This run uses the IHP SG13G2 PDK with a modified .lib file. The gates' delay, capacitance and power values were changed, so the results differ from those of the original IHP SG13G2. The other PDK files (.lef, .gds, wire RC) are unchanged.

===== config.mk =====
export PLATFORM = ihp-sg13g2
export DESIGN_NAME = lsu_pipelined_flat
export DESIGN_NICKNAME = d
export VERILOG_FILES = /design/src/rtl/lsu_pkg.sv /design/src/rtl/lsu_pipelined_if.sv /design/src/rtl/lsu_pending_fifo.sv /design/src/rtl/lsu_pipelined.sv /design/src/flat_wrapper.sv
export SDC_FILE = /design/constraint.sdc
export NUM_CORES = 1
export LEC_CHECK = 0
export ABC_AREA = 0
export BUFFER_PORTS_ARGS = -buffer_cell sg13g2_buf_2
export CORE_ASPECT_RATIO = 1.1
export CORE_MARGIN = 18
export CORE_UTILIZATION = 50
export CTS_BUF_LIST = sg13g2_buf_8
export CTS_CLUSTER_DIAMETER = 80
export CTS_CLUSTER_SIZE = 7
export DETAILED_ROUTE_END_ITERATION = 10
export GPL_ROUTABILITY_DRIVEN = 0
export LIB_FILES = /design/modified/sg13g2_stdcell_typ_1p20V_25C.lib
export PLACE_DENSITY_LB_ADDON = 0.25
export SLEW_MARGIN = 10
export SYNTH_ARGS = -nofsm -noshare
export SYNTH_HDL_FRONTEND = slang
export SYNTH_SLANG_ARGS = --single-unit

===== constraint.sdc =====
create_clock -name clk -period 2.8 [get_ports clk]
set_clock_uncertainty 0.05 [all_clocks]
set_input_delay 0.28 -clock clk [delete_from_list [all_inputs] [get_ports clk]]
set_output_delay 0.28 -clock clk [all_outputs]
set_load 0.005 [all_outputs]

===== src/rtl/lsu_pkg.sv =====
// Shared definitions for the pipelined load/store unit: op encodings, the
// pending-entry record, and the lane/byte-enable/extension helpers.
package lsu_pkg;

  localparam logic [3:0] OP_LB  = 4'h0;
  localparam logic [3:0] OP_LH  = 4'h1;
  localparam logic [3:0] OP_LW  = 4'h2;
  localparam logic [3:0] OP_LBU = 4'h4;
  localparam logic [3:0] OP_LHU = 4'h5;
  localparam logic [3:0] OP_SB  = 4'h8;
  localparam logic [3:0] OP_SH  = 4'h9;
  localparam logic [3:0] OP_SW  = 4'hA;

  typedef struct packed {
    logic [3:0] op;
    logic [1:0] off;
    logic [4:0] rd;
  } pend_t;

  // size: funct3[1:0] (0 byte, 1 half, else word)
  function automatic logic [3:0] be_gen(input logic is_store, input logic [1:0] size,
                                        input logic [1:0] off);
    logic [3:0] be;
    be = 4'b1111;
    if (is_store) begin
      case (size)
        2'b00:   be = 4'b0001 << off;
        2'b01:   be = off[1] ? 4'b1100 : 4'b0011;
        default: be = 4'b1111;
      endcase
    end
    return be;
  endfunction

  function automatic logic [31:0] wdata_align(input logic [1:0] size, input logic [31:0] wdata);
    logic [31:0] w;
    case (size)
      2'b00:   w = {4{wdata[7:0]}};
      2'b01:   w = {2{wdata[15:0]}};
      default: w = wdata;
    endcase
    return w;
  endfunction

  function automatic logic [31:0] load_ext(input logic [2:0] f3, input logic [1:0] off,
                                           input logic [31:0] rdata);
    logic signed [7:0]  b;
    logic signed [15:0] h;
    logic signed [31:0] sx;
    logic [31:0]        r;
    b  = rdata[{off, 3'b000} +: 8];
    h  = off[1] ? rdata[31:16] : rdata[15:0];
    sx = 32'sd0;
    r  = rdata;
    case (f3[1:0])
      2'b00: begin
        sx = b;
        r  = f3[2] ? {24'h0, b} : sx;
      end
      2'b01: begin
        sx = h;
        r  = f3[2] ? {16'h0, h} : sx;
      end
      default: r = rdata;
    endcase
    return r;
  endfunction

  function automatic logic misaligned(input logic [1:0] size, input logic [1:0] off);
    logic m;
    case (size)
      2'b00:   m = 1'b0;
      2'b01:   m = off[0];
      default: m = (off != 2'b00);
    endcase
    return m;
  endfunction

endpackage


===== src/rtl/lsu_pipelined_if.sv =====
// OBI-style data port between the LSU (master) and memory (slave).
interface lsu_pipelined_if;
  logic        data_req_o;
  logic [31:0] data_addr_o;
  logic        data_we_o;
  logic [3:0]  data_be_o;
  logic [31:0] data_wdata_o;
  logic [31:0] data_rdata_i;
  logic        data_rvalid_i;
  logic        data_gnt_i;

  modport master (
    output data_req_o, data_addr_o, data_we_o, data_be_o, data_wdata_o,
    input  data_rdata_i, data_rvalid_i, data_gnt_i
  );

  modport slave (
    input  data_req_o, data_addr_o, data_we_o, data_be_o, data_wdata_o,
    output data_rdata_i, data_rvalid_i, data_gnt_i
  );
endinterface


===== src/rtl/lsu_pending_fifo.sv =====
// In-order tracker of granted transactions awaiting rvalid; push and pop may
// happen in the same cycle.
module lsu_pending_fifo
  import lsu_pkg::*;
#(
  parameter  int DEPTH = 2,
  localparam int CNT_W = $clog2(DEPTH + 1),
  localparam int PTR_W = (DEPTH > 1) ? $clog2(DEPTH) : 1
) (
  input  logic             clk,
  input  logic             reset,
  input  logic             push_i,
  input  logic             pop_i,
  input  pend_t            wdata_i,
  output pend_t            rdata_o,
  output logic             full_o,
  output logic             empty_o,
  output logic [CNT_W-1:0] count_o
);

  pend_t            mem_q [DEPTH];
  logic [PTR_W-1:0] wptr_q, wptr_d, rptr_q, rptr_d;
  logic [CNT_W-1:0] count_q, count_d;
  logic             do_push, do_pop;

  function automatic logic [PTR_W-1:0] ptr_inc(input logic [PTR_W-1:0] p);
    return (p == PTR_W'(DEPTH - 1)) ? '0 : p + 1'b1;
  endfunction

  assign full_o  = (count_q == CNT_W'(DEPTH));
  assign empty_o = (count_q == '0);
  assign count_o = count_q;
  assign rdata_o = mem_q[rptr_q];
  assign do_push = push_i & ~full_o;
  assign do_pop  = pop_i & ~empty_o;

  always_comb begin
    wptr_d  = do_push ? ptr_inc(wptr_q) : wptr_q;
    rptr_d  = do_pop  ? ptr_inc(rptr_q) : rptr_q;
    count_d = count_q;
    if (do_push && !do_pop)      count_d = count_q + 1'b1;
    else if (do_pop && !do_push) count_d = count_q - 1'b1;
  end

  always_ff @(posedge clk) begin
    if (reset) begin
      wptr_q  <= '0;
      rptr_q  <= '0;
      count_q <= '0;
    end else begin
      wptr_q  <= wptr_d;
      rptr_q  <= rptr_d;
      count_q <= count_d;
    end
  end

  // Entry storage carries no control meaning, so it is left out of reset.
  always_ff @(posedge clk) begin
    if (do_push) mem_q[wptr_q] <= wdata_i;
  end

endmodule


===== src/rtl/lsu_pipelined.sv =====
// Pipelined load/store unit: issues EXEC ops onto an OBI data port, tracks them
// in order, and returns tagged, extended responses. Option: LSU_MISALIGN_TRAP_EN.
module lsu_pipelined
  import lsu_pkg::*;
#(
  parameter int          MAX_OUTSTANDING = 2,
  parameter logic [31:0] PERIPH_MIN      = 32'h0000_0600,
  parameter logic [31:0] PERIPH_MAX      = 32'h0000_0800
) (
  input  logic        clk,
  input  logic        reset,
  input  logic        req_valid_i,
  output logic        req_ready_o,
  input  logic [3:0]  req_op_i,
  input  logic [31:0] req_addr_i,
  input  logic [31:0] req_wdata_i,
  input  logic [4:0]  req_rd_i,
  input  logic [31:0] memory_offset_i,
  input  logic        stop_i,
  output logic        resp_valid_o,
  output logic [31:0] resp_rdata_o,
  output logic [4:0]  resp_rd_o,
  output logic        resp_is_store_o,
  output logic        idle_o,
  output logic        in_range_peripheral_o,
  output logic        protocol_err_o,
  output logic        misalign_o,
  lsu_pipelined_if.master bus
);

  localparam int CNT_W = $clog2(MAX_OUTSTANDING + 1);

  pend_t            head;
  logic             fifo_full, fifo_empty;
  logic [CNT_W-1:0] fifo_count;
  logic             can_issue, trap, issue, push, pop;
  logic             is_store;
  logic [31:0]      resp_rdata_d;

  logic             resp_valid_q, resp_is_store_q, prot_err_q;
  logic [31:0]      resp_rdata_q;
  logic [4:0]       resp_rd_q;

  assign is_store  = req_op_i[3];
  assign can_issue = req_valid_i & ~fifo_full & ~stop_i;

`ifdef LSU_MISALIGN_TRAP_EN
  logic misalign_q;
  assign trap       = can_issue & misaligned(req_op_i[1:0], req_addr_i[1:0]);
  assign misalign_o = misalign_q;

  always_ff @(posedge clk) begin
    if (reset) misalign_q <= 1'b0;
    else       misalign_q <= trap;
  end
`else
  assign trap       = 1'b0;
  assign misalign_o = 1'b0;
`endif

  // A trapped op is consumed without touching the bus.
  assign issue       = can_issue & ~trap;
  assign push        = issue & bus.data_gnt_i;
  assign req_ready_o = push | trap;
  assign pop         = bus.data_rvalid_i & ~fifo_empty;

  assign bus.data_req_o   = issue;
  assign bus.data_addr_o  = issue ? (req_addr_i - memory_offset_i) : '0;
  assign bus.data_we_o    = issue & is_store;
  assign bus.data_be_o    = issue ? be_gen(is_store, req_op_i[1:0], req_addr_i[1:0]) : '0;
  assign bus.data_wdata_o = (issue && is_store) ? wdata_align(req_op_i[1:0], req_wdata_i) : '0;

  lsu_pending_fifo #(
    .DEPTH (MAX_OUTSTANDING)
  ) u_fifo (
    .clk     (clk),
    .reset   (reset),
    .push_i  (push),
    .pop_i   (pop),
    .wdata_i ('{op: req_op_i, off: req_addr_i[1:0], rd: req_rd_i}),
    .rdata_o (head),
    .full_o  (fifo_full),
    .empty_o (fifo_empty),
    .count_o (fifo_count)
  );

  assign resp_rdata_d = head.op[3] ? 32'h0 : load_ext(head.op[2:0], head.off, bus.data_rdata_i);

  always_ff @(posedge clk) begin
    if (reset) begin
      resp_valid_q    <= 1'b0;
      resp_rdata_q    <= '0;
      resp_rd_q       <= '0;
      resp_is_store_q <= 1'b0;
      prot_err_q      <= 1'b0;
    end else begin
      resp_valid_q <= pop;
      prot_err_q   <= prot_err_q | (bus.data_rvalid_i & fifo_empty);
      if (pop) begin
        resp_rdata_q    <= resp_rdata_d;
        resp_rd_q       <= head.rd;
        resp_is_store_q <= head.op[3];
      end else if (trap) begin
        resp_rd_q <= req_rd_i;
      end
    end
  end

  assign resp_valid_o          = resp_valid_q;
  assign resp_rdata_o          = resp_rdata_q;
  assign resp_rd_o             = resp_rd_q;
  assign resp_is_store_o       = resp_is_store_q;
  assign protocol_err_o        = prot_err_q;
  assign idle_o                = (fifo_count == '0) & ~issue;
  assign in_range_peripheral_o = (req_addr_i >= PERIPH_MIN) && (req_addr_i < PERIPH_MAX);

endmodule


===== src/flat_wrapper.sv =====
// flat-port wrapper written by rule: the top's interface ports become plain ports
module lsu_pipelined_flat import lsu_pkg::*;
#(
  parameter int          MAX_OUTSTANDING = 2,
  parameter logic [31:0] PERIPH_MIN      = 32'h0000_0600,
  parameter logic [31:0] PERIPH_MAX      = 32'h0000_0800
)
  (clk, reset, req_valid_i, req_ready_o, req_op_i, req_addr_i, req_wdata_i, req_rd_i, memory_offset_i, stop_i, resp_valid_o, resp_rdata_o, resp_rd_o, resp_is_store_o, idle_o, in_range_peripheral_o, protocol_err_o, misalign_o, bus_data_req_o, bus_data_addr_o, bus_data_we_o, bus_data_be_o, bus_data_wdata_o, bus_data_rdata_i, bus_data_rvalid_i, bus_data_gnt_i);
  lsu_pipelined_if bus_i ();
  input  logic clk;
  input  logic reset;
  input  logic req_valid_i;
  output logic req_ready_o;
  input  logic [3:0] req_op_i;
  input  logic [31:0] req_addr_i;
  input  logic [31:0] req_wdata_i;
  input  logic [4:0] req_rd_i;
  input  logic [31:0] memory_offset_i;
  input  logic stop_i;
  output logic resp_valid_o;
  output logic [31:0] resp_rdata_o;
  output logic [4:0] resp_rd_o;
  output logic resp_is_store_o;
  output logic idle_o;
  output logic in_range_peripheral_o;
  output logic protocol_err_o;
  output logic misalign_o;
  output wire logic [$bits(bus_i.data_req_o)-1:0] bus_data_req_o;
  output wire logic [$bits(bus_i.data_addr_o)-1:0] bus_data_addr_o;
  output wire logic [$bits(bus_i.data_we_o)-1:0] bus_data_we_o;
  output wire logic [$bits(bus_i.data_be_o)-1:0] bus_data_be_o;
  output wire logic [$bits(bus_i.data_wdata_o)-1:0] bus_data_wdata_o;
  input wire logic [$bits(bus_i.data_rdata_i)-1:0] bus_data_rdata_i;
  input wire logic [$bits(bus_i.data_rvalid_i)-1:0] bus_data_rvalid_i;
  input wire logic [$bits(bus_i.data_gnt_i)-1:0] bus_data_gnt_i;
  assign bus_data_req_o = bus_i.data_req_o;
  assign bus_data_addr_o = bus_i.data_addr_o;
  assign bus_data_we_o = bus_i.data_we_o;
  assign bus_data_be_o = bus_i.data_be_o;
  assign bus_data_wdata_o = bus_i.data_wdata_o;
  assign bus_i.data_rdata_i = bus_data_rdata_i;
  assign bus_i.data_rvalid_i = bus_data_rvalid_i;
  assign bus_i.data_gnt_i = bus_data_gnt_i;
  lsu_pipelined #(.MAX_OUTSTANDING(MAX_OUTSTANDING), .PERIPH_MIN(PERIPH_MIN), .PERIPH_MAX(PERIPH_MAX)) u_core (.clk(clk), .reset(reset), .req_valid_i(req_valid_i), .req_ready_o(req_ready_o), .req_op_i(req_op_i), .req_addr_i(req_addr_i), .req_wdata_i(req_wdata_i), .req_rd_i(req_rd_i), .memory_offset_i(memory_offset_i), .stop_i(stop_i), .resp_valid_o(resp_valid_o), .resp_rdata_o(resp_rdata_o), .resp_rd_o(resp_rd_o), .resp_is_store_o(resp_is_store_o), .idle_o(idle_o), .in_range_peripheral_o(in_range_peripheral_o), .protocol_err_o(protocol_err_o), .misalign_o(misalign_o), .bus(bus_i));
endmodule

===== ihp-sg13g2_excerpts/config.mk =====
# From ihp-sg13g2/config.mk (excerpt)
# A value set with ?= is a default, which the design's own settings replace.
export DONT_USE_CELLS += \
sg13g2_lgcp_1 \
sg13g2_sighold \
sg13g2_slgcp_1 \
sg13g2_dfrbp_2
export IO_PLACER_V ?= Metal2
export IO_PLACER_H ?= Metal3
export MIN_ROUTING_LAYER    ?= Metal2
export MAX_ROUTING_LAYER    ?= Metal5

===== ihp-sg13g2_excerpts/tech.lef =====
# From ihp-sg13g2/lef/sg13g2_tech.lef (excerpt)
LAYER Metal2
  TYPE ROUTING ;
  DIRECTION VERTICAL ;
  PITCH 0.48 ;
  WIDTH 0.20 ;
END Metal2
LAYER Metal3
  TYPE ROUTING ;
  DIRECTION HORIZONTAL ;
  PITCH 0.42 ;
  WIDTH 0.20 ;
END Metal3
LAYER Metal4
  TYPE ROUTING ;
  DIRECTION VERTICAL ;
  PITCH 0.48 ;
  WIDTH 0.20 ;
END Metal4
LAYER Metal5
  TYPE ROUTING ;
  DIRECTION HORIZONTAL ;
  PITCH 0.42 ;
  WIDTH 0.20 ;
END Metal5
# From ihp-sg13g2/lef/sg13g2_stdcell.lef (excerpt)
SITE CoreSite
  CLASS CORE ;
  SIZE 0.48 BY 3.78 ;
END CoreSite

===== ihp-sg13g2_excerpts/setRC.tcl =====
# From ihp-sg13g2/setRC.tcl (excerpt)
# Resistance in kohm and capacitance in pF, per um of wire. Final timing uses extracted values instead.
set_layer_rc -layer Metal2 -resistance 2.53519E-03 -capacitance 1.69121E-04
set_layer_rc -layer Metal3 -resistance 1.54329E-03 -capacitance 1.82832E-04
set_layer_rc -layer Metal4 -resistance 6.31424E-04 -capacitance 1.66454E-04
set_layer_rc -layer Metal5 -resistance 6.84051E-04 -capacitance 8.57431E-05
set_wire_rc -signal -resistance 2.07259E-03 -capacitance 1.73072E-04
set_wire_rc -clock -resistance 2.48603E-03 -capacitance 1.44812E-04

===== ihp-sg13g2_excerpts/modified/cells.lib =====
/* modified .lib (not the original values) */
/* Excerpt of the modified library that the flow read. It holds, for a selection of cell families,
   the type with the most instances after synthesis of the first run. It also covers part of the
   worst setup path after layout of the first run. Some of that path's arcs have their delay table,
   with only the index points near the path's slews and loads. Where several tables fit an arc's
   edges, the slowest sets its delay; tables that set no delay on this path are left out. The other
   tables are samples, cut to their first index points. Everything else is left out. */
/* /design/modified/sg13g2_stdcell_typ_1p20V_25C.lib (modified) */
library (sg13g2_stdcell_typ_1p20V_25C) {
  delay_model : table_lookup;
  capacitive_load_unit (1,pf);
  leakage_power_unit : "1pW";
  time_unit : "1ns";
  voltage_unit : "1V";
  input_threshold_pct_fall : 50;
  input_threshold_pct_rise : 50;
  nom_voltage : 1.2;
  output_threshold_pct_fall : 50;
  output_threshold_pct_rise : 50;
  slew_lower_threshold_pct_fall : 20;
  slew_lower_threshold_pct_rise : 20;
  slew_upper_threshold_pct_fall : 80;
  slew_upper_threshold_pct_rise : 80;
  power_lut_template (POWER_7x7ds1) {
    variable_1 : input_transition_time;
    variable_2 : total_output_net_capacitance;
  }
  lu_table_template (TIMING_DELAY_7x7ds1) {
    variable_1 : input_net_transition;
    variable_2 : total_output_net_capacitance;
  }
  power_lut_template (passive_POWER_7x1ds1) {
    variable_1 : input_transition_time;
  }
  cell (sg13g2_a21oi_1) {
    area : 9.072;
    cell_leakage_power : 82.4234;
    pin (Y) {
      direction : "output";
      function : "!((A1*A2)+B1)";
      max_capacitance : 0.3;
      internal_power () {
        related_pin : "B1";
        rise_power (POWER_7x7ds1) {
          index_1 ("0.0186, 0.0966, 0.174");
          index_2 ("0.001, 0.0234");
          values ( \
            "0.00231502, 0.00277691", \
            "0.00225366, 0.00252001", \
            "0.00241263, 0.00244099" \
          );
        }
      }
    }
    pin (A1) {
      direction : "input";
      capacitance : 0.00280295;
    }
    pin (A2) {
      direction : "input";
      capacitance : 0.00283603;
    }
    pin (B1) {
      direction : "input";
      capacitance : 0.00267681;
    }
  }
  cell (sg13g2_a221oi_1) {
    area : 14.5152;
    pin (Y) {
      direction : "output";
      function : "!((A1*A2)+(B1*B2)+C1)";
      max_capacitance : 0.3;
      timing () {
        related_pin : "B2";
        timing_sense : negative_unate;
        timing_type : combinational;
        when : "(A1 * !A2 * B1 * !C1)";
        cell_rise (TIMING_DELAY_7x7ds1) {
          index_1 ("0.0186, 0.0966");
          index_2 ("0.001, 0.0234");
          values ( \
            "0.110556, 0.316107", \
            "0.140355, 0.347718" \
          );
        }
      }
    }
    pin (A1) {
      direction : "input";
      capacitance : 0.00275889;
    }
    pin (A2) {
      direction : "input";
      capacitance : 0.0027923;
    }
    pin (B1) {
      direction : "input";
      capacitance : 0.00271981;
    }
    pin (B2) {
      direction : "input";
      capacitance : 0.00280915;
    }
    pin (C1) {
      direction : "input";
      capacitance : 0.00265599;
    }
  }
  cell (sg13g2_and2_1) {
    area : 9.072;
    cell_leakage_power : 152.747;
    pin (X) {
      direction : "output";
      function : "(A*B)";
      max_capacitance : 0.3;
      timing () {
        related_pin : "A";
        timing_sense : positive_unate;
        timing_type : combinational;
        cell_rise (TIMING_DELAY_7x7ds1) {
          index_1 ("0.0186, 0.0966");
          index_2 ("0.001, 0.0234");
          values ( \
            "0.0430934, 0.0878033", \
            "0.0640167, 0.109359" \
          );
        }
      }
    }
    pin (A) {
      direction : "input";
      capacitance : 0.00231373;
    }
    pin (B) {
      direction : "input";
      capacitance : 0.00230787;
    }
  }
  cell (sg13g2_buf_1) {
    area : 7.2576;
    cell_leakage_power : 105.904;
    pin (X) {
      direction : "output";
      function : "A";
      max_capacitance : 0.3;
    }
    pin (A) {
      direction : "input";
      capacitance : 0.00282924;
    }
  }
  cell (sg13g2_buf_2) {
    area : 9.072;
    pin (X) {
      direction : "output";
      function : "A";
      max_capacitance : 0.6;
      timing () {
        related_pin : "A";
        timing_sense : positive_unate;
        timing_type : combinational;
        cell_fall (TIMING_DELAY_7x7ds1) {
          index_1 ("0.0186, 0.0966, 0.174");
          index_2 ("0.001, 0.0468");
          values ( \
            "0.0604372, 0.121342", \
            "0.0963554, 0.158548", \
            "0.11997, 0.184048" \
          );
        }
      }
    }
    pin (A) {
      direction : "input";
      capacitance : 0.00327407;
    }
  }
  cell (sg13g2_dfrbpq_1) {
    area : 48.9888;
    cell_leakage_power : 556.462;
    pin (Q) {
      direction : "output";
      function : "IQ";
      max_capacitance : 0.3;
      timing () {
        related_pin : "CLK";
        timing_sense : non_unate;
        timing_type : rising_edge;
        cell_rise (TIMING_DELAY_7x7ds1) {
          index_1 ("0.0186, 0.0966, 0.174");
          index_2 ("0.001, 0.0234, 0.039");
          values ( \
            "0.10004, 0.141796, 0.169518", \
            "0.124085, 0.166209, 0.194006", \
            "0.140513, 0.18256, 0.210349" \
          );
        }
      }
    }
    pin (CLK) {
      direction : "input";
      capacitance : 0.00318513;
      internal_power () {
        rise_power (passive_POWER_7x1ds1) {
          index_1 ("0.0186, 0.0966, 0.174");
          values ( \
            "0.0151341, 0.0146049, 0.0146411" \
          );
        }
      }
    }
    pin (D) {
      direction : "input";
      capacitance : 0.00163256;
    }
    pin (RESET_B) {
      direction : "input";
      capacitance : 0.00584966;
    }
    ff (IQ,IQN) {
      clear : "RESET_B'";
      clocked_on : "CLK";
      next_state : "D";
    }
  }
  cell (sg13g2_inv_1) {
    area : 5.4432;
    cell_leakage_power : 69.9336;
    pin (Y) {
      direction : "output";
      function : "!(A)";
      max_capacitance : 0.3;
      timing () {
        related_pin : "A";
        timing_sense : negative_unate;
        timing_type : combinational;
        cell_rise (TIMING_DELAY_7x7ds1) {
          index_1 ("0.0186, 0.0966, 0.174");
          index_2 ("0.001, 0.0234");
          values ( \
            "0.0166574, 0.0687665", \
            "0.0322651, 0.103177", \
            "0.040062, 0.130434" \
          );
        }
      }
    }
    pin (A) {
      direction : "input";
      capacitance : 0.00246601;
    }
  }
  cell (sg13g2_mux2_1) {
    area : 18.144;
    cell_leakage_power : 133.023;
    pin (X) {
      direction : "output";
      function : "(!S*A0)+(S*A1)";
      max_capacitance : 0.3;
      timing () {
        related_pin : "S";
        timing_sense : negative_unate;
        timing_type : combinational;
        when : "(A0 * !A1)";
        cell_fall (TIMING_DELAY_7x7ds1) {
          index_1 ("0.0186, 0.0966, 0.174");
          index_2 ("0.001, 0.0234, 0.039");
          values ( \
            "0.098411, 0.145326, 0.170976", \
            "0.122114, 0.168978, 0.194715", \
            "0.137219, 0.183999, 0.209841" \
          );
        }
      }
    }
    pin (A0) {
      direction : "input";
      capacitance : 0.00233566;
    }
    pin (A1) {
      direction : "input";
      capacitance : 0.00242307;
    }
    pin (S) {
      direction : "input";
      capacitance : 0.00424226;
    }
  }
  cell (sg13g2_nand2_1) {
    area : 7.2576;
    cell_leakage_power : 51.9972;
    pin (Y) {
      direction : "output";
      function : "!(A*B)";
      max_capacitance : 0.3;
      timing () {
        related_pin : "A";
        timing_sense : negative_unate;
        timing_type : combinational;
        cell_rise (TIMING_DELAY_7x7ds1) {
          index_1 ("0.0186, 0.0966");
          index_2 ("0.001, 0.0234");
          values ( \
            "0.0136308, 0.0521162", \
            "0.0262234, 0.0777078" \
          );
        }
      }
    }
    pin (A) {
      direction : "input";
      capacitance : 0.00282821;
    }
    pin (B) {
      direction : "input";
      capacitance : 0.00291856;
    }
  }
  cell (sg13g2_nor2_1) {
    area : 7.2576;
    cell_leakage_power : 61.3634;
    pin (Y) {
      direction : "output";
      function : "!(A+B)";
      max_capacitance : 0.3;
      internal_power () {
        related_pin : "B";
        rise_power (POWER_7x7ds1) {
          index_1 ("0.0186, 0.0966");
          index_2 ("0.001, 0.0234");
          values ( \
            "0.00259791, 0.00308382", \
            "0.00250089, 0.00278923" \
          );
        }
      }
    }
    pin (A) {
      direction : "input";
      capacitance : 0.00310149;
    }
    pin (B) {
      direction : "input";
      capacitance : 0.00297744;
    }
  }
  cell (sg13g2_nor2b_2) {
    area : 12.7008;
    pin (Y) {
      direction : "output";
      function : "!(A+!B_N)";
      max_capacitance : 0.6;
      timing () {
        related_pin : "B_N";
        timing_sense : positive_unate;
        timing_type : combinational;
        cell_fall (TIMING_DELAY_7x7ds1) {
          index_1 ("0.0186, 0.0966");
          index_2 ("0.001, 0.0468, 0.078");
          values ( \
            "0.0434308, 0.0804617, 0.102862", \
            "0.0662408, 0.103923, 0.126365" \
          );
        }
      }
    }
    pin (A) {
      direction : "input";
      capacitance : 0.00578508;
    }
    pin (B_N) {
      direction : "input";
      capacitance : 0.00273408;
    }
  }
  cell (sg13g2_o21ai_1) {
    area : 9.072;
    cell_leakage_power : 87.3816;
    pin (Y) {
      direction : "output";
      function : "!((A1+A2)*B1)";
      max_capacitance : 0.3;
      timing () {
        related_pin : "A1";
        timing_sense : negative_unate;
        timing_type : combinational;
        cell_fall (TIMING_DELAY_7x7ds1) {
          index_1 ("0.0966, 0.174");
          index_2 ("0.001, 0.0234, 0.039");
          values ( \
            "0.0812655, 0.195976, 0.268326", \
            "0.0997735, 0.228991, 0.304199" \
          );
        }
      }
    }
    pin (A1) {
      direction : "input";
      capacitance : 0.00306811;
    }
    pin (A2) {
      direction : "input";
      capacitance : 0.00303995;
    }
    pin (B1) {
      direction : "input";
      capacitance : 0.00292076;
    }
  }
  cell (sg13g2_or3_1) {
    area : 12.7008;
    cell_leakage_power : 130.458;
    pin (X) {
      direction : "output";
      function : "(A+B+C)";
      max_capacitance : 0.3;
      timing () {
        related_pin : "A";
        timing_sense : positive_unate;
        timing_type : combinational;
        cell_rise (TIMING_DELAY_7x7ds1) {
          index_1 ("0.0186, 0.0966");
          index_2 ("0.001, 0.0234");
          values ( \
            "0.0626197, 0.128231", \
            "0.102279, 0.168273" \
          );
        }
      }
    }
    pin (A) {
      direction : "input";
      capacitance : 0.0028796;
    }
    pin (B) {
      direction : "input";
      capacitance : 0.00280567;
    }
    pin (C) {
      direction : "input";
      capacitance : 0.00266742;
    }
  }
  cell (sg13g2_tiehi) {
    area : 7.2576;
    cell_leakage_power : 40.6463;
    pin (L_HI) {
      direction : "output";
      function : "1";
    }
  }
  cell (sg13g2_xnor2_1) {
    area : 14.5152;
    cell_leakage_power : 122.703;
    pin (Y) {
      direction : "output";
      function : "!(A^B)";
      max_capacitance : 0.3;
      timing () {
        related_pin : "A";
        timing_sense : non_unate;
        timing_type : combinational;
        cell_rise (TIMING_DELAY_7x7ds1) {
          index_1 ("0.0186, 0.0966");
          index_2 ("0.001, 0.0234");
          values ( \
            "0.0369893, 0.126762", \
            "0.0557177, 0.148636" \
          );
        }
      }
    }
    pin (A) {
      direction : "input";
      capacitance : 0.00646506;
    }
    pin (B) {
      direction : "input";
      capacitance : 0.00585156;
    }
  }
}

Results with the modified .lib:
# After elaboration in Yosys (flattened, before gate mapping)

Memory sizes are Yosys's and may differ from the RTL's. A register that Yosys moved wholly into a read port is not among the register bits.
Index checks and enable logic that the tools add are counted.
Widths: inputs -> output; s select.

Register bits after elaboration: 44
Latch bits: 0
Bits in writable memories: 22
Bits in read-only memories: 0
Input port bits: 143
Word-level logic and storage cells: 66
Memories: 1

$add $sub $neg: 5
Multiply operators: 0
Divide/modulo/power cells: 0
Order comparisons: 2
Eq/ne operators: 3
Shift operators: 2
Mux-type cells: 21
Bitwise gates (word level): 14
Reductions and logical operators: 10

Memories:

| name                | words | bits a word | rd ports | clocked after memory_dff | wr ports | RTL line               | source |
|---|---|---|---|---|---|---|---|
| u_core.u_fifo.mem_q | 2     | 11          | 1        | 1                        | 1        | lsu_pending_fifo.sv:21 | `pend_t mem_q [DEPTH];` |

Operators by type and width:

| kind                 | number |
|---|---|
| $mux 32              | 5 |
| $pmux 32 s2          | 2 |
| $ge 32x11->1 const B | 1 |
| $lt 32x12->1 const B | 1 |
| $shiftx 32x6->8      | 1 |
| $sub 32x32->32       | 1 |
| $mux 16              | 1 |
| $mux 4               | 3 |
| $and 1x1->1          | 9 |
| $pmux 4 s2           | 1 |
| $logic_not 2->1      | 3 |
| $mux 1               | 6 |
| $mux 5               | 1 |
| $eq 2x1->1 const B   | 2 |
| $logic_and 1x1->1    | 4 |
| $mux 2               | 2 |
| $not 1->1            | 4 |
| $shl 1x2->4 const A  | 1 |
| $add 1x1->1 const B  | 2 |
| $add 2x1->2 const B  | 1 |
| $eq 2x2->1 const B   | 1 |
| $logic_not 1->1      | 2 |
| $reduce_bool 2->1    | 1 |
| $sub 2x1->2 const B  | 1 |
| $or 1x1->1           | 1 |

# Logic depth before layout (Yosys ltp)

Gate-level depths: netlist of the first run.

Depth after elaboration: 10
Depth in mapped cells: 14

# By module

From an unflattened synthesis of the first run, not the netlist that was laid out.

Cells, all modules: 801
Area, all modules: 10426.1 um^2

Modules (own cells, without submodules):

| module           | instances | cells each | area each (um^2) |
|---|---|---|---|
| lsu_pipelined    | 1         | 713        | 8207.1 |
| lsu_pending_fifo | 1         | 88         | 2219.0 |

# Worst setup path before layout of the first run

No wires, ideal clock.

Kind: input port to output port
Start: in req_addr_i[0]
End: out bus_data_addr_o[31]
Data arrival time: 1.836 ns
Data required time: 2.470 ns
Slack: 0.634 ns
Stages: 14
Path buffers: 3
Cell sequence: nand2b_2 -> buf_8 -> a221oi_1 -> nand4_1 -> nand4_1 -> a221oi_1 -> buf_4 -> a21o_1 -> buf_4 -> a21o_2 -> o21ai_1 -> o21ai_1 -> a221oi_1 -> mux2_1

Cells in the longest elaborated chain, start to end: 2

Ends and longest elaborated chain:

| element        | RTL line            | source |
|---|---|---|
| from (decl)    | flat_wrapper.sv:15  | `input logic [31:0] req_addr_i;` |
| $sub 32x32->32 | lsu_pipelined.sv:68 | `assign bus.data_addr_o = issue ? (req_addr_i - memory_offset_i) : '0;` |
| $mux 32        | lsu_pipelined.sv:68 |  |
| to (decl)      | flat_wrapper.sv:29  | `output wire logic [$bits(bus_i.data_addr_o)-1:0] bus_data_addr_o;` |

No other way between the ends.

# Worst setup path after layout of the first run

Start: in req_addr_i[6]
End: out bus_data_addr_o[31]

Same word-level chain as after synthesis.

# Cells and area after synthesis of the first run, for the excerpt's cell types

Instances and area:

| cell type                     | number | total area (um^2) |
|---|---|---|
| nor2_1                        | 115    | 834.6 |
| nand2_1                       | 96     | 696.7 |
| a21oi_1                       | 91     | 825.6 |
| dfrbpq_1                      | 67     | 3282.2 |
| buf_1                         | 45     | 326.6 |
| mux2_1                        | 38     | 689.5 |
| o21ai_1                       | 35     | 317.5 |
| xnor2_1                       | 31     | 450.0 |
| inv_1                         | 31     | 168.7 |
| and2_1                        | 19     | 172.4 |
| a221oi_1                      | 17     | 246.8 |
| or3_1                         | 7      | 88.9 |
| nor2b_2                       | 1      | 12.7 |
| tiehi                         | 1      | 7.3 |
| types not in the excerpt (19) | 214    | 2257.0 |
| all cells                     | 808    | 10376.4 |

# Slew, load and delay along the final worst setup path of the first run

Loads are pin plus wire capacitance. Wire resistance can move a delay away from a plain table lookup.

Kind: input port to output port
Input arrival: 0.2800 ns

Arc by arc:

| cell type | timing arc | edge in and out | wire delay to the input (ns) | input slew (ns) | load capacitance (pF) | cell delay (ns) | arrival at the output (ns) |
|---|---|---|---|---|---|---|---|
| buf_2     | A to X     | fall to fall    | 0.0000                       | 0.0001          | 0.0125                | 0.0670          | 0.3471 |
| nor2b_2   | B_N to Y   | fall to fall    | 0.0001                       | 0.0304          | 0.0179                | 0.0605          | 0.4077 |
| a221oi_1  | B2 to Y    | fall to rise    | 0.0002                       | 0.0272          | 0.0045                | 0.1456          | 0.5535 |
| o21ai_1   | A1 to Y    | rise to fall    | 0.0000                       | 0.1270          | 0.0106                | 0.1403          | 0.6939 |
| a221oi_1  | B1 to Y    | fall to rise    | 0.0001                       | 0.0973          | 0.0054                | 0.1671          | 0.8612 |
| a221oi_1  | A2 to Y    | rise to fall    | 0.0001                       | 0.1402          | 0.0126                | 0.1633          | 1.0245 |
| a21o_1    | A2 to X    | fall to fall    | 0.0002                       | 0.1273          | 0.0235                | 0.2123          | 1.2370 |
| a21o_2    | A1 to X    | fall to fall    | 0.0004                       | 0.0880          | 0.0173                | 0.1757          | 1.4131 |
| o21ai_1   | A1 to Y    | fall to rise    | 0.0003                       | 0.0531          | 0.0120                | 0.1744          | 1.5878 |
| o21ai_1   | A1 to Y    | rise to fall    | 0.0001                       | 0.1652          | 0.0037                | 0.1130          | 1.7008 |
| a221oi_1  | A2 to Y    | fall to rise    | 0.0000                       | 0.0635          | 0.0074                | 0.1990          | 1.8998 |
| mux2_1    | S to X     | rise to fall    | 0.0001                       | 0.1625          | 0.0045                | 0.1424          | 2.0423 |
| buf_2     | A to X     | fall to fall    | 0.0000                       | 0.0274          | 0.0076                | 0.0732          | 2.1155 |

Data arrival time: 2.1156 ns
Data required time: 2.4700 ns
Slack: 0.3544 ns

Results with the modified .lib:
==> metrics.md, run 1 <==
| Metric | Value |
|---|---|
| # H-tree levels | 4 |
| Setup crit start kind | input port |
| Number of global-route vias before repair | 6,432 |
| Routed WL | 27,200 um |
| Clock share of power | 23.6% |
| GRT Total Usage | 11.0% |
| Yosys warnings | 1 |
| Clk Latency, worst-skew pair | 0.24 ns |
| Slew @ Worst Pin | 0.417 ns |
| Vias | 6,487 |
| CTS tree | done |
| Most common cell in the netlist | nor2_1 |
| Sequential element share of the synthesized area | 31.6% |
| Status | complete, but fails checks |
| Clk sinks | 67 |
| Max Cap Violations | 0 |
| HPWL Detailed | 23,400 um |
| Final #Nets | 1,292 |
| Worst Reg-to-Reg Cells | 7 |
| RR Endpoint | u_core.resp_rdata_o[22] |
| Switch share | 19.8% |
| Crit share post-route | 87.3% |
| Post-CTS sizing | 0 |
| DRC viols | 0 |
| Grt ovf | 0 |
| Seq cells post-synth | 67 |
| Top cell type's share of synthesized area | 31.6% |
| Internal power | 2810 uW |
| Post-DRT Antenna Nets | 0 |
| Pwr Density | 258 nW/um2 |
| DRT Metal2 WL | 14,400 um |
| Initial antenna violation count | 0 |
| Critical path class | in -> out |
| Cells after Synth | 808 |
| WHS Endpoint | u_core.resp_is_store_o |
| Post-synth cell types | 33 |
| CTS max path bufs | 2 |
| Port Buf Inserts | 255 |
| WP data arrival | 2.12 ns |
| Share of cells above drive strength 1 | 23.9% |
| Setup TNS | 0 ns |
| Core area | 20,200 um2 |
| NetSw | 697 uW |
| # Post-CTS Setup Buffers | 0 |
| Post-DR vias/cell | 5.59 |
| Diodes inserted | 0 |
| Hold Path Stages | 2 |
| Start point of the critical path | req_addr_i[6] |
| Synth top cells by count | nor2_1 (115), nand2_1 (96), a21oi_1 (91) |
| FMAX | 0.409 GHz |
| Hold Crit Start | u_core.resp_is_store_o |
| Failing checks | max-fanout violations |
| Worst Path Max Fanout | 5 |
| Largest net degree at the start of global routing | 17 |
| Data required time of the critical path | 2.47 ns |
| P&R area growth vs syn | 31.1% |
| RSZ-0062 raised after global routing | false |
| Reg2reg setup slack | 1.25 ns |
| 1st-iter DRT viols | 358 |
| Die H | 187 um |
| Avg Inst Size Synth | 12.8 um2 |
| Metal3 WL | 11,700 um |
| Pins over their fanout limit | 1 |
| Synthesized area | 10,400 um2 |
| Number of CTS-inserted buffers | 17 |
| Well tap count | 0 |
| Ys flop type | dfrbpq_1 |
| DR WL/cell | 23.4 um |
| Final hold violations | 0 |
| Num rows | 39 |
| Worst hold path class | reg -> reg |
| Die Area | 32,400 um2 |
| First-pass GRT wire length | 41,300 um |
| Hold slack final | 0.138 ns |
| Total iterations of the first detailed-routing run | 4 |
| Die width | 173 um |
| Peak VDD IR | 0.00363 V |
| Min Tclk post-route | 2.45 ns |
| Relative slew slack | 83.4% |
| Final setup viols | 0 |
| Wire length on Metal4 | 1020 um |
| Reg power frac | 55.5% |
| Hold_buf cts | 0 |
| CTS root buffer | buf_8 |
| Clock transition at the registers of the reported paths | 0.03 ns |
| Leak | 0.355 uW |
| Comb pwr share | 20.9% |
| Capturing element type of the critical path | output pin |
| Largest area contributor in the netlist | dfrbpq_1 |
| Ports | 257 |
| Initial core utilization | 51.5% |
| R2R Path Start | u_core.u_fifo.count_o[1] |
| Synth top area cells | dfrbpq_1 (32%), nor2_1 (8.0%), a21oi_1 (8.0%), nand2_1 (6.7%), mux2_1 (6.6%) |
| Max-slew violations | 0 |
==> registers in the layout, summed over array words and instances (netlist names), named ones only <==
register                cells
u_core.resp_rdata_o        32
u_core.u_fifo.mem_q        22
u_core.resp_rd_o            5
u_core.u_fifo.count_o       2
u_core.protocol_err_o       1
u_core.resp_is_store_o      1
u_core.resp_valid_o         1
u_core.u_fifo.rptr_q        1
u_core.u_fifo.wptr_q        1
==> cell type report <==
cell class / instances / area (um2)
Multi-Input combinational cell: 659 / 6510
Inverter: 31 / 169
Clock buffer: 17 / 401
Tie cell: 68 / 494
Timing Repair Buffer: 305 / 2680
Fill cell: 1171 / 6560
Sequential cell: 67 / 3280
Clock inverter: 13 / 70.8
==> critical path, cell delays in order <==
cell and delay, ns:
buf_2 0.07, nor2b_2 0.06, a221oi_1 0.15, o21ai_1 0.14, a221oi_1 0.17, a221oi_1 0.16, a21o_1 0.21, a21o_2 0.18
o21ai_1 0.17, o21ai_1 0.11, a221oi_1 0.20, mux2_1 0.14, buf_2 0.07
==> routing by layer <==
| metal | GRT usage, % | vias up | share of wire [%] |
|---|---|---|---|
| Metal1 | - | 3447 | - |
| Metal2 | 29.0 | 2868 | 53 |
| Metal3 | 16.7 | 172 | 43 |
| Metal4 | 0.116 | 0 | 3.7 |
| Metal5 | 0 | - | 0 |
==> cell families after synthesis <==
family          Yosys count  share of synthesized area, %
compound gates          221                          22.1
simple gates            363                          28.8
buf+inv                  80                          5.51
xor+xnor                 37                          5.18
mux                      38                          6.64
other cells               2                         0.140
flops                    67                          31.6
==> worst max path at each step <==
stage	endpoint	slack, ns
3_5_place_dp	bus_data_addr_o[31]	0.37
3_3_place_gp	bus_data_addr_o[31]	0.43
5_1_grt	bus_data_addr_o[31]	0.24
2_1_floorplan	bus_data_addr_o[31]	0.63
4_1_cts	bus_data_addr_o[31]	0.37
6_report	bus_data_addr_o[31]	0.35
==> placed cells by master (no fill, tap or decap), types with 2 or more instances in the layout <==
| cell | n |
|---|---|
| a21o_1 | 24 |
| a22oi_1 | 51 |
| and2_1 | 19 |
| nand2_1 | 96 |
| inv_1 | 44 |
| or3_1 | 7 |
| nor3_1 | 9 |
| buf_2 | 255 |
| nand3b_1 | 2 |
| xnor2_1 | 31 |
| buf_8 | 17 |
| or2_1 | 7 |
| nor2_1 | 115 |
| tiehi | 67 |
| nor2b_1 | 36 |
| dfrbpq_1 | 67 |
| mux2_1 | 38 |
| nor4_1 | 6 |
| o21ai_1 | 35 |
| nand2b_1 | 45 |
| a221oi_1 | 17 |
| a21oi_2 | 2 |
| buf_1 | 50 |
| nand3_1 | 10 |
| nand4_1 | 4 |
| a21oi_1 | 91 |
| and3_1 | 4 |
| xor2_1 | 6 |
==> per-stage QoR <==
stage	util (%)	total power (uW)	setup WS (ns)	std cells	cell area, um2
after detailed placement	65.1	2690	0.373	1130	13100
after floorplan	-	2440	0.634	874	10900
final	67.4	3510	0.354	1160	13600
after global placement	65.1	2680	0.434	1130	13100
after CTS	67.4	3520	0.369	1160	13600
after global routing	67.4	3640	0.242	1160	13600
==> power by group through the flow <==
stage                     sequential, uW  combinational (uW)  clock, uW
after CTS                           1950                 730        841
after global placement              1960                 718          0
after global routing                1950                 807        878
after floorplan                     1950                 487          0
after detailed placement            1960                 727          0
final                               1950                 735        828
Power figures use the tool's default switching activity.
==> run 2, diff against run 1 <==
RECOVER_POWER = 25   (was unset)
Results with the modified .lib:
==> run 2 against run 1 <==
Register-to-register slack about the same. Combinational power hardly changed. Critical endpoint unchanged. Final cell count did not move. Die area unchanged. Flip-flop and latch count stayed put. Hold slack hardly changed. Largest power group unchanged. The run still ends with max-fanout violations unresolved.
==> metrics.md, run 2 (same netlist as run 1, synthesis figures left out) <==
| Metric | Value |
|---|---|
| Setup crit start kind | input port |
| GRT Total Usage | 11.0% (unchanged) |
| Final setup viols | 0 (unchanged) |
| Relative slew slack | 83.3% (about the same) |
| # Post-CTS Setup Buffers | 0 (unchanged) |
| Well tap count | 0 (unchanged) |
| Leak | 0.353 uW (-0.68%) |
| Peak VDD IR | 0.00363 V (about the same) |
| Reg2reg setup slack | 1.25 ns (about the same) |
| Setup TNS | 0 ns (unchanged) |
| Port Buf Inserts | 255 (unchanged) |
| Vias | 6,481 (-0.092%) |
| RSZ-0062 raised after global routing | false |
| Number of CTS-inserted buffers | 17 (unchanged) |
| Pins over their fanout limit | 1 (unchanged) |
| CTS max path bufs | 2 (unchanged) |
| Fillers | 1,198 (+2.3%) |
| 1st-iter DRT viols | 348 (-2.8%) |
| Non-Filler Instances | 1,160 (unchanged) |
| Final #Nets | 1,292 (unchanged) |
| Core area | 20,200 um2 (unchanged) |
| Delay-heaviest family, CP | compound AO/OA/AOI/OAI gates |
| Initial core utilization | 51.5% (unchanged) |
| Capturing element type of the critical path | output pin |
| Initial antenna violation count | 0 (unchanged) |
| WP data arrival | 2.12 ns (about the same) |
| Worst Path Max Fanout | 5 (unchanged) |
| Data required time of the critical path | 2.47 ns (about the same) |
| CP Buf/Inv Count | 2 (unchanged) |
| Max Cap Violations | 0 (unchanged) |
| Post-CTS sizing | 0 (unchanged) |
| Most common cell after layout, fill and taps aside | buf_2 |
| Max-slew violations | 0 (unchanged) |
| Clock transition at the registers of the reported paths | 0.03 ns (about the same) |
| Die H | 187 um (unchanged) |
| Most used cell, CP | a221oi_1 |
| Die Area | 32,400 um2 (unchanged) |
| Hold Path Stages | 2 (unchanged) |
| First-pass GRT wire length | 41,300 um (unchanged) |
| WP depth | 13 (unchanged) |
| Worst hold path class | reg -> reg |
| CP max-delay cell | a21o_1 |
| CTS root buffer | buf_8 |
| Status | complete, but fails checks |
| P&R area growth vs syn | 30.4% |
| Clk sinks | 67 (unchanged) |
| Ports | 257 (unchanged) |
| FMAX | 0.409 GHz (about the same) |
| Die width | 173 um (unchanged) |
| Post-DR vias/cell | 5.59 (about the same) |
| Largest net degree at the start of global routing | 17 (unchanged) |
| CTS tree | done |
| Worst Reg-to-Reg Cells | 7 (unchanged) |
| Finished Core Util | 67.1% (-0.35 points) |
| DRC viols | 0 (unchanged) |
| Slowest cell delay on critical path | 0.21 ns (about the same) |
| Critical path class | in -> out |
| Critical path, cell by cell | buf_2 -> nor2b_2 -> a221oi_1 -> o21ai_1 -> a221oi_1 -> a221oi_1 -> a21o_1 -> a21o_2 -> o21ai_1 -> o21ai_1 -> a221oi_1 -> mux2_1 -> buf_2 |
| # H-tree levels | 4 (unchanged) |
| Pwr Density | 259 nW/um2 (+0.41%) |
| Final hold violations | 0 (unchanged) |
| DR WL/cell | 23.3 um (-0.33%) |
| Grt ovf | 0 (unchanged) |
| Routed WL | 27,100 um (-0.33%) |
| Diodes inserted | 0 (unchanged) |
| Post-DRT Antenna Nets | 0 (unchanged) |
| Most frequent cells in the layout | buf_2 (216), nor2_1 (115), nand2_1 (96) |
| Hold_buf cts | 0 (unchanged) |
| Min Tclk post-route | 2.45 ns (+0.000408 ns) |
| HPWL Detailed | 23,400 um (unchanged) |
| Slew @ Worst Pin | 0.418 ns (+0.000279 ns) |
| Max FFs per register | 32 (unchanged) |
| DP Cell Count | 1,130 (unchanged) |
| Share of cells above drive strength 1 | 20.5% (-3.4 points) |
| Num rows | 39 (unchanged) |
| Crit share post-route | 87.4% (about the same) |
| Clk Latency, worst-skew pair | 0.24 ns (about the same) |
| Failing checks | max-fanout violations |
| Total iterations of the first detailed-routing run | 4 (unchanged) |
| Number of global-route vias before repair | 6,432 (unchanged) |
## run 2: changes by cell type in the layout (fill, tap and decap cells not counted)
| cell | before | now |
|---|---|---|
| buf_1 | 50 | 89 |
| buf_2 | 255 | 216 |
## run 2: routing by layer
layer   track usage, %  part of all wire [%]  routed length (um)
Metal2            29.0                    53               14300
Metal4           0.116                   4.0                1080
Metal5               0                 0.066                  18
Metal3            16.7                    43               11700
## run 2: layout make-up
class | count | area (um2) | share of cell area (%)
clock inverter | 13 | 70.8 | 0.523
sequential | 67 | 3280 | 24.3
multi-input combinational | 659 | 6510 | 48.1
timing repair buffer | 305 | 2610 | 19.3
inverter | 31 | 169 | 1.25
tie | 68 | 494 | 3.65
clock buffer | 17 | 401 | 2.96
## run 2: power breakdown
group	total, uW	internal [uW]	switching [uW]
clock network	827	525	302
registers	1950	1920	26.7
logic	732	365	366
total	3510	2810	695
## run 2: final timing paths
kind                             from                      end
max reg2reg  u_core.u_fifo.count_o[1]  u_core.resp_rdata_o[26]
max                     req_addr_i[6]      bus_data_addr_o[31]
min            u_core.resp_is_store_o   u_core.resp_is_store_o
min reg2reg    u_core.resp_is_store_o   u_core.resp_is_store_o
## run 2: through the flow
step / hold WS, ns / total power (uW) / area [um2] / worst slack (ns)
floorplan: 0.124 / 2440 / 10900 / 0.634
global placement: 0.127 / 2680 / 13100 / 0.434
detailed placement: 0.136 / 2690 / 13100 / 0.373
CTS: 0.132 / 3520 / 13600 / 0.369
global route: 0.123 / 3640 / 13500 / 0.242
finish: 0.137 / 3510 / 13500 / 0.354
## run 2: worst reg2reg max path: cells and delay by family, from the launching register on
| family | cells | stage delay (ns) |
|---|---|---|
| flops | 1 | 0.13 |
| compound gates | 2 | 0.48 |
| buf+inv | 4 | 0.78 |
| simple gates | 1 | 0.04 |
==> run 3, diff against run 2 <==
ABC_CLOCK_PERIOD_IN_PS = 2800   (was unset)
REMOVE_ABC_BUFFERS = 1   (was unset)
Results with the modified .lib:
==> run 3 against run 2 <==
Largest power group unchanged. Combinational power is 0.7% higher. The run still ends with max-fanout violations unresolved. Critical endpoint unchanged. Critical path depth unchanged. Largest cell class unchanged. Routed wire length is 0.75% lower.
==> metrics.md, run 3 (same netlist as run 1, synthesis figures left out) <==
| Metric | Value |
|---|---|
| NetSw | 697 uW (+0.28%) |
| Worst Path Max Fanout | 5 (unchanged) |
| Routed WL | 26,900 um (-0.75%) |
| FMAX | 0.412 GHz (+0.84%) |
| Switch share | 19.9% (+0.042 points) |
| Internal power | 2810 uW (about the same) |
| Relative slew slack | 76.8% (-6.5 points) |
| Peak VDD IR | 0.00696 V (+92%) |
| Pwr Density | 259 nW/um2 (about the same) |
| Final setup viols | 0 (unchanged) |
| Num rows | 39 (unchanged) |
| Clock transition at the registers of the reported paths | 0.03 ns (about the same) |
| Grt ovf | 0 (unchanged) |
| Die H | 187 um (unchanged) |
| Failing checks | max-fanout violations |
| Hold slack final | 0.134 ns (-0.00344 ns) |
| CTS max path bufs | 2 (unchanged) |
| RSZ-0062 raised after global routing | false |
| Max Cap Violations | 0 (unchanged) |
| Capturing element type of the critical path | output pin |
| HPWL Detailed | 23,200 um (-0.72%) |
| Non-Filler Instances | 1,163 (+0.26%) |
| Worst Reg-to-Reg Cells | 6 (-1) |
| Post-DRT Antenna Nets | 0 (unchanged) |
| Reg power frac | 55.5% (about the same) |
| Initial antenna violation count | 0 (unchanged) |
| DP Cell Count | 1,133 (+0.27%) |
| Leak | 0.360 uW (+2.1%) |
| Setup TNS | 0 ns (unchanged) |
| Final Instance Area | 13,500 um2 (+0.11%) |
| Die width | 173 um (unchanged) |
| Total iterations of the first detailed-routing run | 4 (unchanged) |
| Comb pwr share | 21.0% (about the same) |
| P&R area growth vs syn | 30.5% |
| WP data arrival | 2.10 ns (-0.02 ns) |
| Vias | 6,410 (-1.1%) |
| # H-tree levels | 4 (unchanged) |
| CTS tree | done |
| First-pass GRT wire length | 40,700 um (-1.4%) |
| # Post-CTS Setup Buffers | 0 (unchanged) |
| Well tap count | 0 (unchanged) |
| Fillers | 1,146 (-4.3%) |
| Slew @ Worst Pin | 0.581 ns (+0.164 ns) |
| Ports | 257 (unchanged) |
| DR WL/cell | 23.1 um (-1.0%) |
| Data required time of the critical path | 2.47 ns (about the same) |
| Initial core utilization | 51.5% (unchanged) |
| Status | complete, but fails checks |
| Crit share post-route | 86.6% (-0.73 points) |
| GRT Total Usage | 10.9% (-0.17 points) |
| Hold Path Stages | 2 (unchanged) |
| Critical path class | in -> out |
| Most frequent cells in the layout | buf_2 (212), nor2_1 (115), nand2_1 (96), buf_1 (96), a21oi_1 (91) |
| Min Tclk post-route | 2.43 ns (-0.0205 ns) |
| Post-DR vias/cell | 5.51 (-1.4%) |
| Most common cell after layout, fill and taps aside | buf_2 |
| Clk sinks | 67 (unchanged) |
| Hold_buf cts | 0 (unchanged) |
| Largest net degree at the start of global routing | 17 (unchanged) |
| Clk Latency, worst-skew pair | 0.24 ns (about the same) |
| Setup crit start kind | input port |
| Port Buf Inserts | 255 (unchanged) |
| Finished Core Util | 67.2% (+0.072 points) |
| Number of CTS-inserted buffers | 17 (unchanged) |
| Max FFs per register | 32 (unchanged) |
| Placed Area | 13,200 um2 (+0.17%) |
| Worst hold path class | reg -> reg |
| Diodes inserted | 0 (unchanged) |
| Die Area | 32,400 um2 (unchanged) |
| DRC viols | 0 (unchanged) |
| Core area | 20,200 um2 (unchanged) |
| Final hold violations | 0 (unchanged) |
| Max-slew violations | 0 (unchanged) |
| CTS root buffer | buf_8 |
| Share of cells above drive strength 1 | 20.1% (-0.40 points) |
| 1st-iter DRT viols | 401 (+15%) |
| Clock share of power | 23.5% (about the same) |
| Final #Nets | 1,295 (+0.23%) |
| Pins over their fanout limit | 1 (unchanged) |
| Number of global-route vias before repair | 6,397 (-0.54%) |
| Post-CTS sizing | 0 (unchanged) |
run 3: changes by cell type in the layout (fill, tap and decap cells not counted):
cell,change
buf_1,+7
buf_2,-4
run 3: layer usage:
layer   share of wire, %  GRT usage [%]  wire length (um)  vias to the layer above
Metal3                43           16.5             11600                      115
Metal1                 -              -                 -                     3452
Metal5                 0              0                 0                        -
Metal4               2.2              0               584                        0
Metal2                55           28.6             14700                     2843
run 3: layout make-up:
class	count	area, um2	share of cell area, %
tie	68	494	3.64
sequential	67	3280	24.2
timing repair buffer	308	2620	19.3
multi-input combinational	659	6510	48.1
inverter	31	169	1.25
clock buffer	17	401	2.96
clock inverter	13	70.8	0.522
run 3: path summary, 6_finish.rpt:
kind | from | end | slack [ns]
setup / recovery | req_addr_i[6] | bus_data_addr_o[31] | 0.37
hold / removal | u_core.resp_is_store_o | u_core.resp_is_store_o | 0.13
setup reg to reg | u_core.u_fifo.count_o[0] | u_core.resp_rdata_o[5] | 1.30
hold reg to reg | u_core.resp_is_store_o | u_core.resp_is_store_o | 0.13
run 3: power groups by stage:
stage	Combinational, uW	Clock, uW	Sequential (uW)
6_report	737	825	1950
5_1_grt	808	877	1950
4_1_cts	735	838	1950
3_5_place_dp	731	0	1960
3_3_place_gp	721	0	1960
2_1_floorplan	448	0	1950
run 3: worst max-delay path: stages:
cell and delay, ns:
buf_2 0.06, nor2b_2 0.06, a221oi_1 0.14, o21ai_1 0.15, a221oi_1 0.16, a221oi_1 0.15
a21o_1 0.21, a21o_2 0.17, o21ai_1 0.17, o21ai_1 0.12, a221oi_1 0.19, mux2_1 0.14
buf_2 0.08
run 3: stage by stage:
step / worst slack [ns] / power (uW)
finish: 0.374 / 3510
global route: 0.139 / 3640
CTS: 0.363 / 3520
detailed placement: 0.373 / 2700
global placement: 0.405 / 2680
floorplan: 0.636 / 2400
